File: src/rtl/chip8_fetch.sv
// -----------------------------------------------------------------------------
// chip8_fetch
//   Instruction fetch stage of the CHIP-8 core. It reads the two bytes of each
//   16-bit big-endian opcode from byte-wide program memory at the current PC.
//   It pulses the PC increment strobe once per byte. It then holds the assembled
//   opcode on a valid/ready handshake until the executor consumes it.
//
// Parameters
//   READ_LATENCY   cycles from mem_rd_en_o/mem_addr_o to mem_rdata_i valid (1..4)
//
// Ports
//   clk_i           system clock, rising edge
//   rst_n_i         synchronous reset, active-low
//   run_i           1 = fetch enabled, 0 = halt at the next opcode boundary
//   pc_in_i         current PC (byte address)
//   pc_inc_stb_o    one-cycle pulse: PC += 1
//   mem_rd_en_o     program memory read enable
//   mem_addr_o      program memory byte address
//   mem_rdata_i     program memory read data
//   instr_o         fetched opcode {hi_byte, lo_byte}
//   instr_valid_o   instr_o holds a complete, stable opcode
//   instr_ready_i   executor done with instr_o
//   fetch_busy_o    1 in every state except IDLE and VALID
//   dbg_state_o     current FSM state encoding
//
// Handshake: an opcode is transferred on every rising edge where
//   instr_valid_o=1 and instr_ready_i=1. Once instr_valid_o is raised, it stays
//   high and instr_o stays constant until that transfer. instr_ready_i has no
//   effect while instr_valid_o=0.
// -----------------------------------------------------------------------------
module chip8_fetch #(
    parameter int READ_LATENCY = 1
) (
    input  logic        clk_i,
    input  logic        rst_n_i,
    input  logic        run_i,
    input  logic [11:0] pc_in_i,
    output logic        pc_inc_stb_o,
    output logic        mem_rd_en_o,
    output logic [11:0] mem_addr_o,
    input  logic [7:0]  mem_rdata_i,
    output logic [15:0] instr_o,
    output logic        instr_valid_o,
    input  logic        instr_ready_i,
    output logic        fetch_busy_o,
    output logic [2:0]  dbg_state_o
);

    if (READ_LATENCY < 1 || READ_LATENCY > 4) begin : g_bad_latency
        $error("chip8_fetch: READ_LATENCY must be in 1..4");
    end

    typedef enum logic [2:0] {
        S_IDLE     = 3'd0,
        S_FETCH_HI = 3'd1,
        S_WAIT_HI  = 3'd2,
        S_FETCH_LO = 3'd3,
        S_WAIT_LO  = 3'd4,
        S_VALID    = 3'd5
    } state_e;

    localparam logic [1:0] LAST_WAIT = 2'(READ_LATENCY - 1);

    state_e      state_q, state_d;
    logic [1:0]  wait_cnt_q, wait_cnt_d;
    logic [15:0] instr_q, instr_d;
    logic        inc_stb;
    logic        wait_last;

    assign wait_last = (wait_cnt_q == LAST_WAIT);

    always_ff @(posedge clk_i) begin
        if (!rst_n_i) begin
            state_q    <= S_IDLE;
            wait_cnt_q <= 2'd0;
            instr_q    <= 16'h0000;
        end else begin
            state_q    <= state_d;
            wait_cnt_q <= wait_cnt_d;
            instr_q    <= instr_d;
        end
    end

    always_comb begin
        state_d     = state_q;
        wait_cnt_d  = wait_cnt_q;
        instr_d     = instr_q;
        inc_stb     = 1'b0;
        mem_rd_en_o = 1'b0;
        mem_addr_o  = 12'h000;

        case (state_q)
            S_IDLE: begin
                if (run_i) begin
                    state_d = S_FETCH_HI;
                end
            end

            S_FETCH_HI: begin
                mem_rd_en_o = 1'b1;
                mem_addr_o  = pc_in_i;
                wait_cnt_d  = 2'd0;
                state_d     = S_WAIT_HI;
            end

            // The read data is valid in the last wait cycle. The byte is latched
            // there, and the PC is bumped in the same cycle, so FETCH_LO sees
            // the incremented PC on pc_in_i.
            S_WAIT_HI: begin
                if (wait_last) begin
                    instr_d[15:8] = mem_rdata_i;
                    inc_stb       = 1'b1;
                    state_d       = S_FETCH_LO;
                end else begin
                    wait_cnt_d = wait_cnt_q + 2'd1;
                end
            end

            S_FETCH_LO: begin
                mem_rd_en_o = 1'b1;
                mem_addr_o  = pc_in_i;
                wait_cnt_d  = 2'd0;
                state_d     = S_WAIT_LO;
            end

            S_WAIT_LO: begin
                if (wait_last) begin
                    instr_d[7:0] = mem_rdata_i;
                    inc_stb      = 1'b1;
                    state_d      = S_VALID;
                end else begin
                    wait_cnt_d = wait_cnt_q + 2'd1;
                end
            end

            // run_i is only looked at here and in IDLE. A halt request made
            // mid-fetch therefore still delivers the opcode that is in progress.
            S_VALID: begin
                if (instr_ready_i) begin
                    state_d = run_i ? S_FETCH_HI : S_IDLE;
                end
            end

            default: begin
                state_d = S_IDLE;
            end
        endcase
    end

    // A fetch aborted by reset must not bump the PC in the reset cycle itself.
    assign pc_inc_stb_o  = inc_stb & rst_n_i;
    assign instr_o       = instr_q;
    assign instr_valid_o = (state_q == S_VALID);
    assign fetch_busy_o  = (state_q != S_IDLE) && (state_q != S_VALID);
    assign dbg_state_o   = state_q;

endmodule
File: config.mk
export PLATFORM = asap7
export DESIGN_NAME = chip8_fetch
export DESIGN_NICKNAME = d
export VERILOG_FILES = /design/src/rtl/chip8_fetch.sv
export SDC_FILE = /design/constraint.sdc
export NUM_CORES = 1
export LEC_CHECK = 0
export BUFFER_PORTS_ARGS = -buffer_cell BUFx2_ASAP7_75t_R
export CORE_MARGIN = 2.5
export CORE_UTILIZATION = 47
export CORNER = BC
export DETAILED_ROUTE_END_ITERATION = 6
export GPL_TIMING_DRIVEN = 0
export PLACE_DENSITY = 0.84
export RECOVER_POWER = 25
export SYNTH_ARGS = -nofsm -noshare
export SYNTH_HDL_FRONTEND = slang
export SYNTH_SLANG_ARGS = --single-unit
File: constraint.sdc
# times in ps, capacitances in fF
create_clock -name clk_i -period 390 [get_ports clk_i]
set_input_delay 19.5 -clock clk_i [delete_from_list [all_inputs] [get_ports clk_i]]
set_output_delay 19.5 -clock clk_i [all_outputs]
set_load 1 [all_outputs]
# After elaboration in Yosys (flattened, before gate mapping)
# Cells that the tools add are included.
[word_totals] register_bits=21 latchBits=0 mem_bits_rw=0 romBits=0 out_inout_bits=35 wordCells=40 memories=0
[classes] n_addsub=1 multipliers=0 n_div=0 n_lt_le_gt_ge=0 eq_ne=11 shifts=0 n_mux=12 bitwise=1 reduce_logical=11
[ops] cell="3-bit one-hot mux with 6 select lines" count=1
[ops] cell="12-bit two-way mux" count=1
[ops] cell="3-bit two-way mux" count=4
[ops] cell="2-bit inequality test, second input constant" count=4
[ops] cell="3-bit by 2-bit == test with 1-bit output, second input constant" count=2
[ops] cell="3-bit == test, second input constant" count=2
[ops] cell="2-bit AND reduction" count=3
[ops] cell="1-bit two-way mux" count=4
[ops] cell="2-bit one-hot mux with 2 select lines" count=1
[ops] cell="4-bit AND reduction" count=1
[ops] cell="2-bit OR reduction" count=2
[ops] cell="3-bit by 1-bit == test with 1-bit output, second input constant" count=1
[ops] cell="3-bit zero test" count=1
[ops] cell="3-bit inequality test, second input constant" count=1
[ops] cell="3-bit nonzero test" count=1
[ops] cell="2-bit by 1-bit adder with 2-bit output, second input constant" count=1
[ops] cell="2-bit zero test" count=1
[ops] cell="2-bit two-way mux" count=1
[ops] cell="2-bit by 1-bit inequality test with 1-bit output, second input constant" count=1
[ops] cell="2-bit nonzero test" count=1
[ops] cell="1-bit bitwise AND" count=1
[ops] cell="1-bit logical AND" count=1

# Logic depth before layout (Yosys ltp)
# Gate-level depths: netlist of run 1.
[depth] depth_word=4 depth_mapped=7 depth_no_buf=4

# Worst setup path after synthesis of run 1
# Ideal clock, no wire load.
[synth_timing] kind="register -> register" startpoint="register state_q[1], in the netlist dbg_state_o[1]" endpoint="register instr_q[10], in the netlist instr_o[10]" arrival_time_ps=142.0 path_slack_ps=232.8 stages_incl_launch_ff=7 path_buffers=3 synth_period_minus_slack_ps=157.2 path_cell_list="DFFHQNx1 BUFx6f OR3x1 BUFx6f BUFx12f NAND2x1 OA211x2"
[synth_between] elab_chain_cells=2
[synth_rtl] element="start: declaration" line_no="64" text="state_e state_q, state_d;"
[synth_rtl] element="start signal: assignment" line_no="78" text="state_q <= state_d;"
[synth_rtl] element="3-bit by 2-bit == test with 1-bit output" line_no="92" text="case (state_q)"
[synth_rtl] element="2-bit AND reduction (no line)"
[synth_rtl] element="end signal: assignment" line_no="80" text="instr_q <= instr_d;"
[synth_rtl] element="end: declaration" line_no="66" text="logic [15:0] instr_q, instr_d;"
# No other way between the ends.
# A chain may end at the register's enable or synchronous reset.

# Final worst setup path of run 1
[layout_timing] startpoint="register state_q[2], in the netlist dbg_state_o[2]" endpoint="output port pc_inc_stb_o"
[layout_between] elab_chain_cells=4
[layout_rtl] element="3-bit == test or 3-bit by 2-bit == test with 1-bit output (tied branches)" line_no="92"
[layout_rtl] element="2-bit OR reduction (no line) *"
[layout_rtl] element="1-bit two-way mux *"
[layout_rtl] element="1-bit bitwise AND *" line_no="151" text="assign pc_inc_stb_o = inc_stb & rst_n_i;"
[layout_rtl] element="end: declaration" line_no="38" text="output logic pc_inc_stb_o,"
# Mark *: on every way between the ends. The rest lies on a longest branch, timed or not.

==> results of run 1 <==
==> metrics by stage <==
stage	setup slack [ps]	hold slack, ps	cell area, um^2
floorplan	233	29.1	16.8
global placement	216	43.0	22.2
detailed placement	216	43.2	22.2
CTS	175	3.81	22.5
global route	169	3.08	22.5
finish	176	4.23	22.5
==> cell type report <==
type / instances / area, um^2 / area share
Inverter: 22 / 1.01 / 0.0448
Multi-Input combinational cell: 80 / 8.18 / 0.364
Buffer: 11 / 1.40 / 0.0623
Clock buffer: 4 / 0.292 / 0.0130
Tap cell: 42 / 1.22 / 0.0545
Sequential cell: 21 / 6.12 / 0.273
Timing Repair Buffer: 58 / 4.23 / 0.188
==> cells by family (layout without fill, tap and decap cells) <==
kind of cell	Yosys count	count (layout)	share of synthesized area
AOI/OAI and AO/OA	27	27	0.189
buffers and inverters	33	95	0.148
and+or+nand+nor	51	51	0.279
DFF	21	21	0.365
xor gates and xnor gates	2	2	0.0191
==> power groups by stage <==
| stage | Clock [mW] | Sequential (mW) | Combinational, mW |
|---|---|---|---|
| after floorplan | 0 | 0.108 | 0.0705 |
| after global placement | 0 | 0.108 | 0.101 |
| after detailed placement | 0 | 0.108 | 0.103 |
| after CTS | 0.0380 | 0.105 | 0.103 |
| after global routing | 0.0399 | 0.105 | 0.106 |
| final | 0.0376 | 0.104 | 0.100 |
==> sequential cells by signal (all words and copies together), names as in the netlist <==
signal,cells
wait_cnt_q,2
dbg_state_o,3
instr_o,16
==> final timing paths <==
kind,from,to,cells past startpoint
max,dbg_state_o[2]$_SDFFE_PN0P_,pc_inc_stb_o,4
min,mem_rdata_i[4],instr_o[4]$_SDFFE_PN0P_,2
max reg2reg,dbg_state_o[1]$_SDFFE_PN0P_,instr_o[9]$_SDFFE_PN0P_,6
min reg2reg,dbg_state_o[1]$_SDFFE_PN0P_,wait_cnt_q[1]$_SDFFE_PN0P_,2
==> critical path, cell delays in order (launching register included) <==
cell	delay, ps
DFFHQNx1	56
BUFx2	30
XOR2x2	29
AND5x1	30
BUFx2	15
==> metal layers <==
metal	track usage	part of all wire	up-vias
M4	0.0345	0.15	36
M6	0	0	0
M1	-	-	577
M5	0.0267	0.087	0
M7	0	0	-
M2	0.0708	0.29	727
M3	0.0903	0.47	98
==> synthesized netlist by cell type (2+ instances only) <==
master,count
DFFHQNx1,21
INVx1,20
NAND2x1,19
OA211x2,17
AND3x1,16
AND2x2,6
BUFx2,5
BUFx6f,4
AND4x1,2
AO21x1,2
AO32x1,2
BUFx12f,2
NAND2x2,2
OR3x1,2
XOR2x2,2
==> metrics, run 1 <==
Starting Density 0.503; core box area about 33 um^2; M4 wire length about 67 um; CTS tree done; power share of the clock group 0.155; Synthesis Warnings 1; Fill cells about 200; Synth Register Bits 21; global-route total usage across every layer 0.0452; worst-margin pin slew about 43 ps; clk root buf BUFx2; grt ovf 0; drt total wl 450 um; M2 WL between 100 and 150 um; Clock Path Buffers 2; Final setup viols 0; f_max between 4000 and 5000 MHz; cell taking the most area after synthesis DFFHQNx1; Pwr per Cell Area 10800 nW/um^2; Final Total Pwr approximately 240 uW; final setup TNS 0 ps; asr flop ratio synth 0; Die ar. around 120 um^2; vias in the first global route around 1400; number of hold violations in the final report 0; Flop pwr share 0.431; Mapped Area about 17 um^2; max-cap violation count 0; Final GP Congestion between 0.5 and 0.6; Post-Layout Cell Count approximately 240; fin nets 221; Slew Viols, Final 0; DIE WIDTH roughly 11 um; ys flop type DFFHQNx1; P_leak 15.2 nW; Comb pwr share 0.414; PortBufs 58; post-cts resize count 0; Hold Crit Class primary input to register; global-route wire length before repair roughly 700 um; Setup Crit Path Kind register to output pin; peak supply drop between 7 and 8 mV; minimum clock period around 210 ps; endpoint class of the critical path output pin; DR iter-0 viols 75; clock-pin slew on the worst setup and hold paths approximately 25 ps; Yosys cell types 27; outcome complete, no violations; clk sinks 21; post-synth top area share 0.365; drt drc 0; Worst setup SP type register; via count 1438; skew final ~2.8 ps; Worst slew margin 0.866; most common cell after layout, fill and taps aside BUFx2; slack of the worst reg-to-reg path around 220 ps; Rows 21; most frequent cells in the layout 68 x BUFx2, 21 x DFFHQNx1, 20 x INVx1, 19 x NAND2x1, 17 x OA211x2; area delta synth->final 33.8%; Power Internal 166 uW; Crit path arrival time 194 ps; Antenna diodes 0; H-tree depth 1; Clk Latency, worst-skew pair about 34 ps; Die Y around 11 um; WL per Instance around 1.9 um; routed wl M3 approximately 210 um; post-route ant nets 0; Cells after DPL between 200 and 250; Avg Inst Size Synth roughly 0.13 um^2; Inserted Clock Buffers 3; share of cells above drive strength 1 0.536; drt pass-1 iters 3; final core occ 0.673; dpl hpwl approximately 390 um; syn nets approximately 160; period utilization 0.548; largest cells by area after synthesis DFFHQNx1 36%, OA211x2 12%, NAND2x1 9.9%; Setup Fix Bufs, Post-CTS 0; NetSw 76.6 uW; Hold-fix buffers, CTS 0; post-synthesis sequential area ratio 0.365; largest net degree at the start of global routing 12; RSZ-0062 raised after global routing no; I/O pin count 59; Net Sw Frac 0.316; Syn Inst Count 134; CP Max Fanout 10; detailed-route vias per instance 6.04; Required @ worst endpoint approximately 370 ps
Note: power is estimated with default switching activity, not from simulation.
==> run 2, diff against run 1 <==
- clock period: 390 -> 225 ps (I/O delays scaled with it)
==> metrics, run 2 (synthesis results as in run 1) <==
outcome complete, no violations; Crit path arrival time a little under 200 ps; Antenna diodes 0; Hold Crit Depth 4; Multi-input gate area around 8.2 um^2; post-route ant nets 0; most frequent cells in the layout 76 x BUFx2, 21 x DFFHQNx1, 20 x INVx1, 19 x NAND2x1, 17 x OA211x2; Design Area, Final between 20 and 25 um^2; f_max ~5000 MHz; via count between 1000 and 1500; Slew Viols, Final 0; grt ovf 0; Final setup viols 0; Pwr per Cell Area 18400 nW/um^2; slack of the worst reg-to-reg path approximately 66 ps; Worst setup SP type register; Area after DPL 22.2 um^2; period utilization 0.915; Die ar. 120 um^2; global-route wire length before repair 713 um; minimum clock period roughly 210 ps; RR Endpoint instr_o[9]$_SDFFE_PN0P_; Required @ worst endpoint between 200 and 250 ps; Worst R2R Start dbg_state_o[1]$_SDFFE_PN0P_; Die Y 11.0 um; WL per Instance 1.86 um; dpl hpwl ~390 um; WHS Endpoint dbg_state_o[0]$_SDFFE_PN0P_; max FFs per register 16; max-cap violation count 0; vias in the first global route 1440; Worst slew margin 0.865; skew final 2.59 ps; Setup Fix Bufs, Post-CTS 0; Inserted Clock Buffers 3; routed wl M3 about 220 um; cell depth of the worst flop-to-flop path 6; drt total wl ~460 um; Hold Crit Class primary input to register; PortBufs 58; P_leak between 15 and 20 nW; Final GP Congestion slightly above 0.5; Rows 21; I/O pin count 59; fin nets between 200 and 250; Fill cells roughly 190; RSZ-0062 raised after global routing no; Starting Density 0.503; peak supply drop ~14 mV; M2 WL ~140 um; CTS tree done; DIE WIDTH 11.0 um; Reg area ~6.1 um^2; final setup TNS 0 ps; endpoint class of the critical path output pin; most common cell after layout, fill and taps aside BUFx2; drt drc 0; Setup Crit Path Kind register to output pin; Clock Path Buffers 2; H-tree depth 1; core box area 33.4 um^2; CP Max Fanout 10; DR iter-0 viols 47; clk root buf BUFx2; clock-pin slew on the worst setup and hold paths approximately 25 ps; min-delay src run_i; largest net degree at the start of global routing 12; area delta synth->final 38.1%; Clk Latency, worst-skew pair 34 ps; share of cells above drive strength 1 0.556; global-route total usage across every layer 0.0453; M4 wire length around 66 um; worst-margin pin slew around 43 ps; drt pass-1 iters 2; number of hold violations in the final report 0; clk sinks 21; detailed-route vias per instance around 6
## run 2: per-layer routing
layer  up-vias  part of all wire  GRT usage
M7           -                 0          0
M6           0                 0          0
M5           0             0.076     0.0244
M4          36              0.14     0.0325
M3          96              0.48     0.0931
M2         752              0.29     0.0723
M1         595                 -          -
## run 2: worst max-delay path by stage
stage / from / to / slack, ps
after global placement: dbg_state_o[2]$_SDFFE_PN0P_ / pc_inc_stb_o / 59
after floorplan: dbg_state_o[1]$_SDFFE_PN0P_ / instr_o[10]$_SDFFE_PN0P_ / 68
final: dbg_state_o[2]$_SDFFE_PN0P_ / pc_inc_stb_o / 19
after CTS: dbg_state_o[2]$_SDFFE_PN0P_ / pc_inc_stb_o / 18
after detailed placement: dbg_state_o[2]$_SDFFE_PN0P_ / pc_inc_stb_o / 60
after global routing: dbg_state_o[2]$_SDFFE_PN0P_ / pc_inc_stb_o / 13
## run 2: metrics by stage
| step | utilization | hold slack (ps) | setup slack, ps | power [mW] | std cells |
|---|---|---|---|---|---|
| after floorplan | - | 20.9 | 67.8 | 0.309 | 134 |
| after global placement | 0.666 | 34.8 | 59.5 | 0.363 | 234 |
| after detailed placement | 0.666 | 34.9 | 59.6 | 0.365 | 234 |
| after CTS | 0.695 | 6.79 | 18.5 | 0.429 | 247 |
| after global routing | 0.695 | 6.94 | 12.6 | 0.441 | 247 |
| final | 0.695 | 7.67 | 19.1 | 0.427 | 247 |
## run 2: worst max-delay path, stage by stage (launching register included)
cell      delay, ps
DFFHQNx1         56
BUFx2            30
XOR2x2           29
AND5x1           30
BUFx2            15
## run 2: layout make-up
class	count	area share
inverter	22	0.0434
timing repair buffer	67	0.211
clock buffer	4	0.0126
buffer	11	0.0635
multi-input combinational	80	0.353
tap	42	0.0528
sequential	21	0.264
## run 2: repair_timing
action / CTS / global route
resized for setup: 0 / 0
setup endpoints to repair: 0 / 0
hold endpoints to repair: 17 / 0
hold buffers: 9 / 0
## run 2: report_power, final
group / switching [mW] / total [mW] / internal [mW] / leakage [nW]
Sequential: 0.0129 / 0.182 / 0.169 / 3.44
Clock: 0.0414 / 0.0653 / 0.0238 / 0.174
Combinational: 0.0801 / 0.180 / 0.0999 / 12.1
Total: 0.134 / 0.427 / 0.292 / 15.8
==> run 3, diff against run 2 <==
- RECOVER_POWER: 25 -> 100
- REMOVE_ABC_BUFFERS: default -> 1
==> metrics, run 3 (synthesis results as in run 1) <==
clock-pin slew on the worst setup and hold paths approximately 25 ps; drt total wl between 400 and 500 um; number of hold violations in the final report 0; Final GP Congestion about 0.52; Flop pwr share 0.448; P_leak 13.5 nW; f_max ~4900 MHz; Post-Layout Cell Count roughly 240; period utilization 0.915; Pwr per Cell Area between 15000 and 20000 nW/um^2; largest net degree at the start of global routing 24; max FFs per register 16; post-route ant nets 0; clk sinks 21; Comb pwr share 0.342; Required @ worst endpoint roughly 210 ps; via count between 1000 and 1500; Cells after DPL 223; Final setup viols 0; drt pass-1 iters 3; Die ar. ~120 um^2; Reg area 6.14 um^2; final core occ 0.653; NetSw about 130 uW; endpoint class of the critical path output pin; Starting Density 0.503; Multi-input gate area between 8 and 9 um^2; Fill cells between 150 and 200; most common cell after layout, fill and taps aside BUFx2; WL per Instance 1.92 um; clk root buf BUFx2; DIE WIDTH between 10 and 15 um; CTS tree done; CP Max Fanout 17; global-route total usage across every layer 0.0442; share of cells above drive strength 1 0.521; peak supply drop around 12 mV; Worst setup SP type register; grt ovf 0; Crit path arrival time between 150 and 200 ps; final setup TNS 0 ps; most frequent cells in the layout 70 x BUFx2, 22 x INVx1, 20 x NAND2x1, 20 x DFFHQNx1, 17 x OA211x2; Power Internal about 300 uW; RSZ-0062 raised after global routing no; core box area about 33 um^2; dpl hpwl around 370 um; Slew Viols, Final 0; vias in the first global route around 1400; DR iter-0 viols 22; Net Sw Frac 0.300; global-route wire length before repair between 700 and 800 um; fin nets approximately 220; area delta synth->final 29.8%; Antenna diodes 0; Inserted Clock Buffers 3; Die Y around 11 um; Design Area, Final 21.8 um^2; worst-margin pin slew about 100 ps; Clock Path Buffers 2; minimum clock period 206 ps; detailed-route vias per instance ~6; Area after DPL ~21 um^2; drt drc 0; Setup Crit Path Kind register to output pin; power share of the clock group 0.210; Rows 21; outcome complete, no violations; Worst slew margin 0.682; H-tree depth 1; I/O pin count approximately 60; max-cap violation count 0; skew final roughly 2.6 ps; PortBufs slightly below 60; Clk Latency, worst-skew pair approximately 34 ps; Hold Crit Class primary input to register
[run 3: cell count changes in the layout (fill, tap and decap cells not counted), sizes merged]
cell	previous run	this run
BUF	82	71
[run 3: layer usage]
layer | wire, um | vias up | GRT usage | part of all wire
M1 | - | 573 | - | -
M2 | 142 | 705 | 0.0735 | 0.31
M3 | 167 | 129 | 0.0687 | 0.37
M4 | 127 | 20 | 0.0693 | 0.28
M5 | 15 | 0 | 0.0114 | 0.033
M6 | 0 | 0 | 0 | 0
M7 | 0 | - | 0 | 0
[run 3: final cells by class]
cell class                 instances  share of cell area
inverter                          22              0.0442
multi-input combinational         80               0.373
clock buffer                       4              0.0207
sequential                        21               0.282
tap                               42              0.0562
timing repair buffer              67               0.224
[run 3: final timing paths]
kind,slack (ps),cells after the start,end,from
hold / removal,6,4,dbg_state_o[0]$_SDFFE_PN0P_,run_i
hold reg to reg,57,2,instr_o[12]$_SDFFE_PN0P_,instr_o[12]$_SDFFE_PN0P_
setup reg to reg,21,3,instr_o[8]$_SDFFE_PN0P_,dbg_state_o[2]$_SDFFE_PN0P_
setup / recovery,19,3,mem_addr_o[5],dbg_state_o[0]$_SDFFE_PN0P_
[run 3: power groups by stage]
| stage | sequential, mW | clock, mW | combinational [mW] |
|---|---|---|---|
| 6_report | 0.191 | 0.0899 | 0.146 |
| 5_1_grt | 0.193 | 0.0938 | 0.154 |
| 4_1_cts | 0.193 | 0.0916 | 0.149 |
| 3_5_place_dp | 0.199 | 0 | 0.145 |
| 3_3_place_gp | 0.198 | 0 | 0.143 |
| 2_1_floorplan | 0.196 | 0 | 0.0897 |
[run 3: critical path, stage by stage, from the launching register on]
cell and delay [ps]:
DFFHQNx1 64, INVx1 53, AND3x1 27, BUFx2 15
[run 3: per-stage QoR]
step,power (mW),setup WS (ps),hold slack [ps]
global route,0.441,11.2,6.16
CTS,0.433,14.1,5.49
finish,0.427,19.1,6.28
global placement,0.341,9.33,34.6
floorplan,0.286,26.6,11.3
detailed placement,0.344,4.07,34.8
[run 3: what timing repair did]
action                                  in CTS  in global routing
setup buffers                                0                  0
hold endpoints to repair                    17                  0
resized for setup                            1                  0
endpoints found under the setup margin       1                  0
hold buffers                                 9                  0
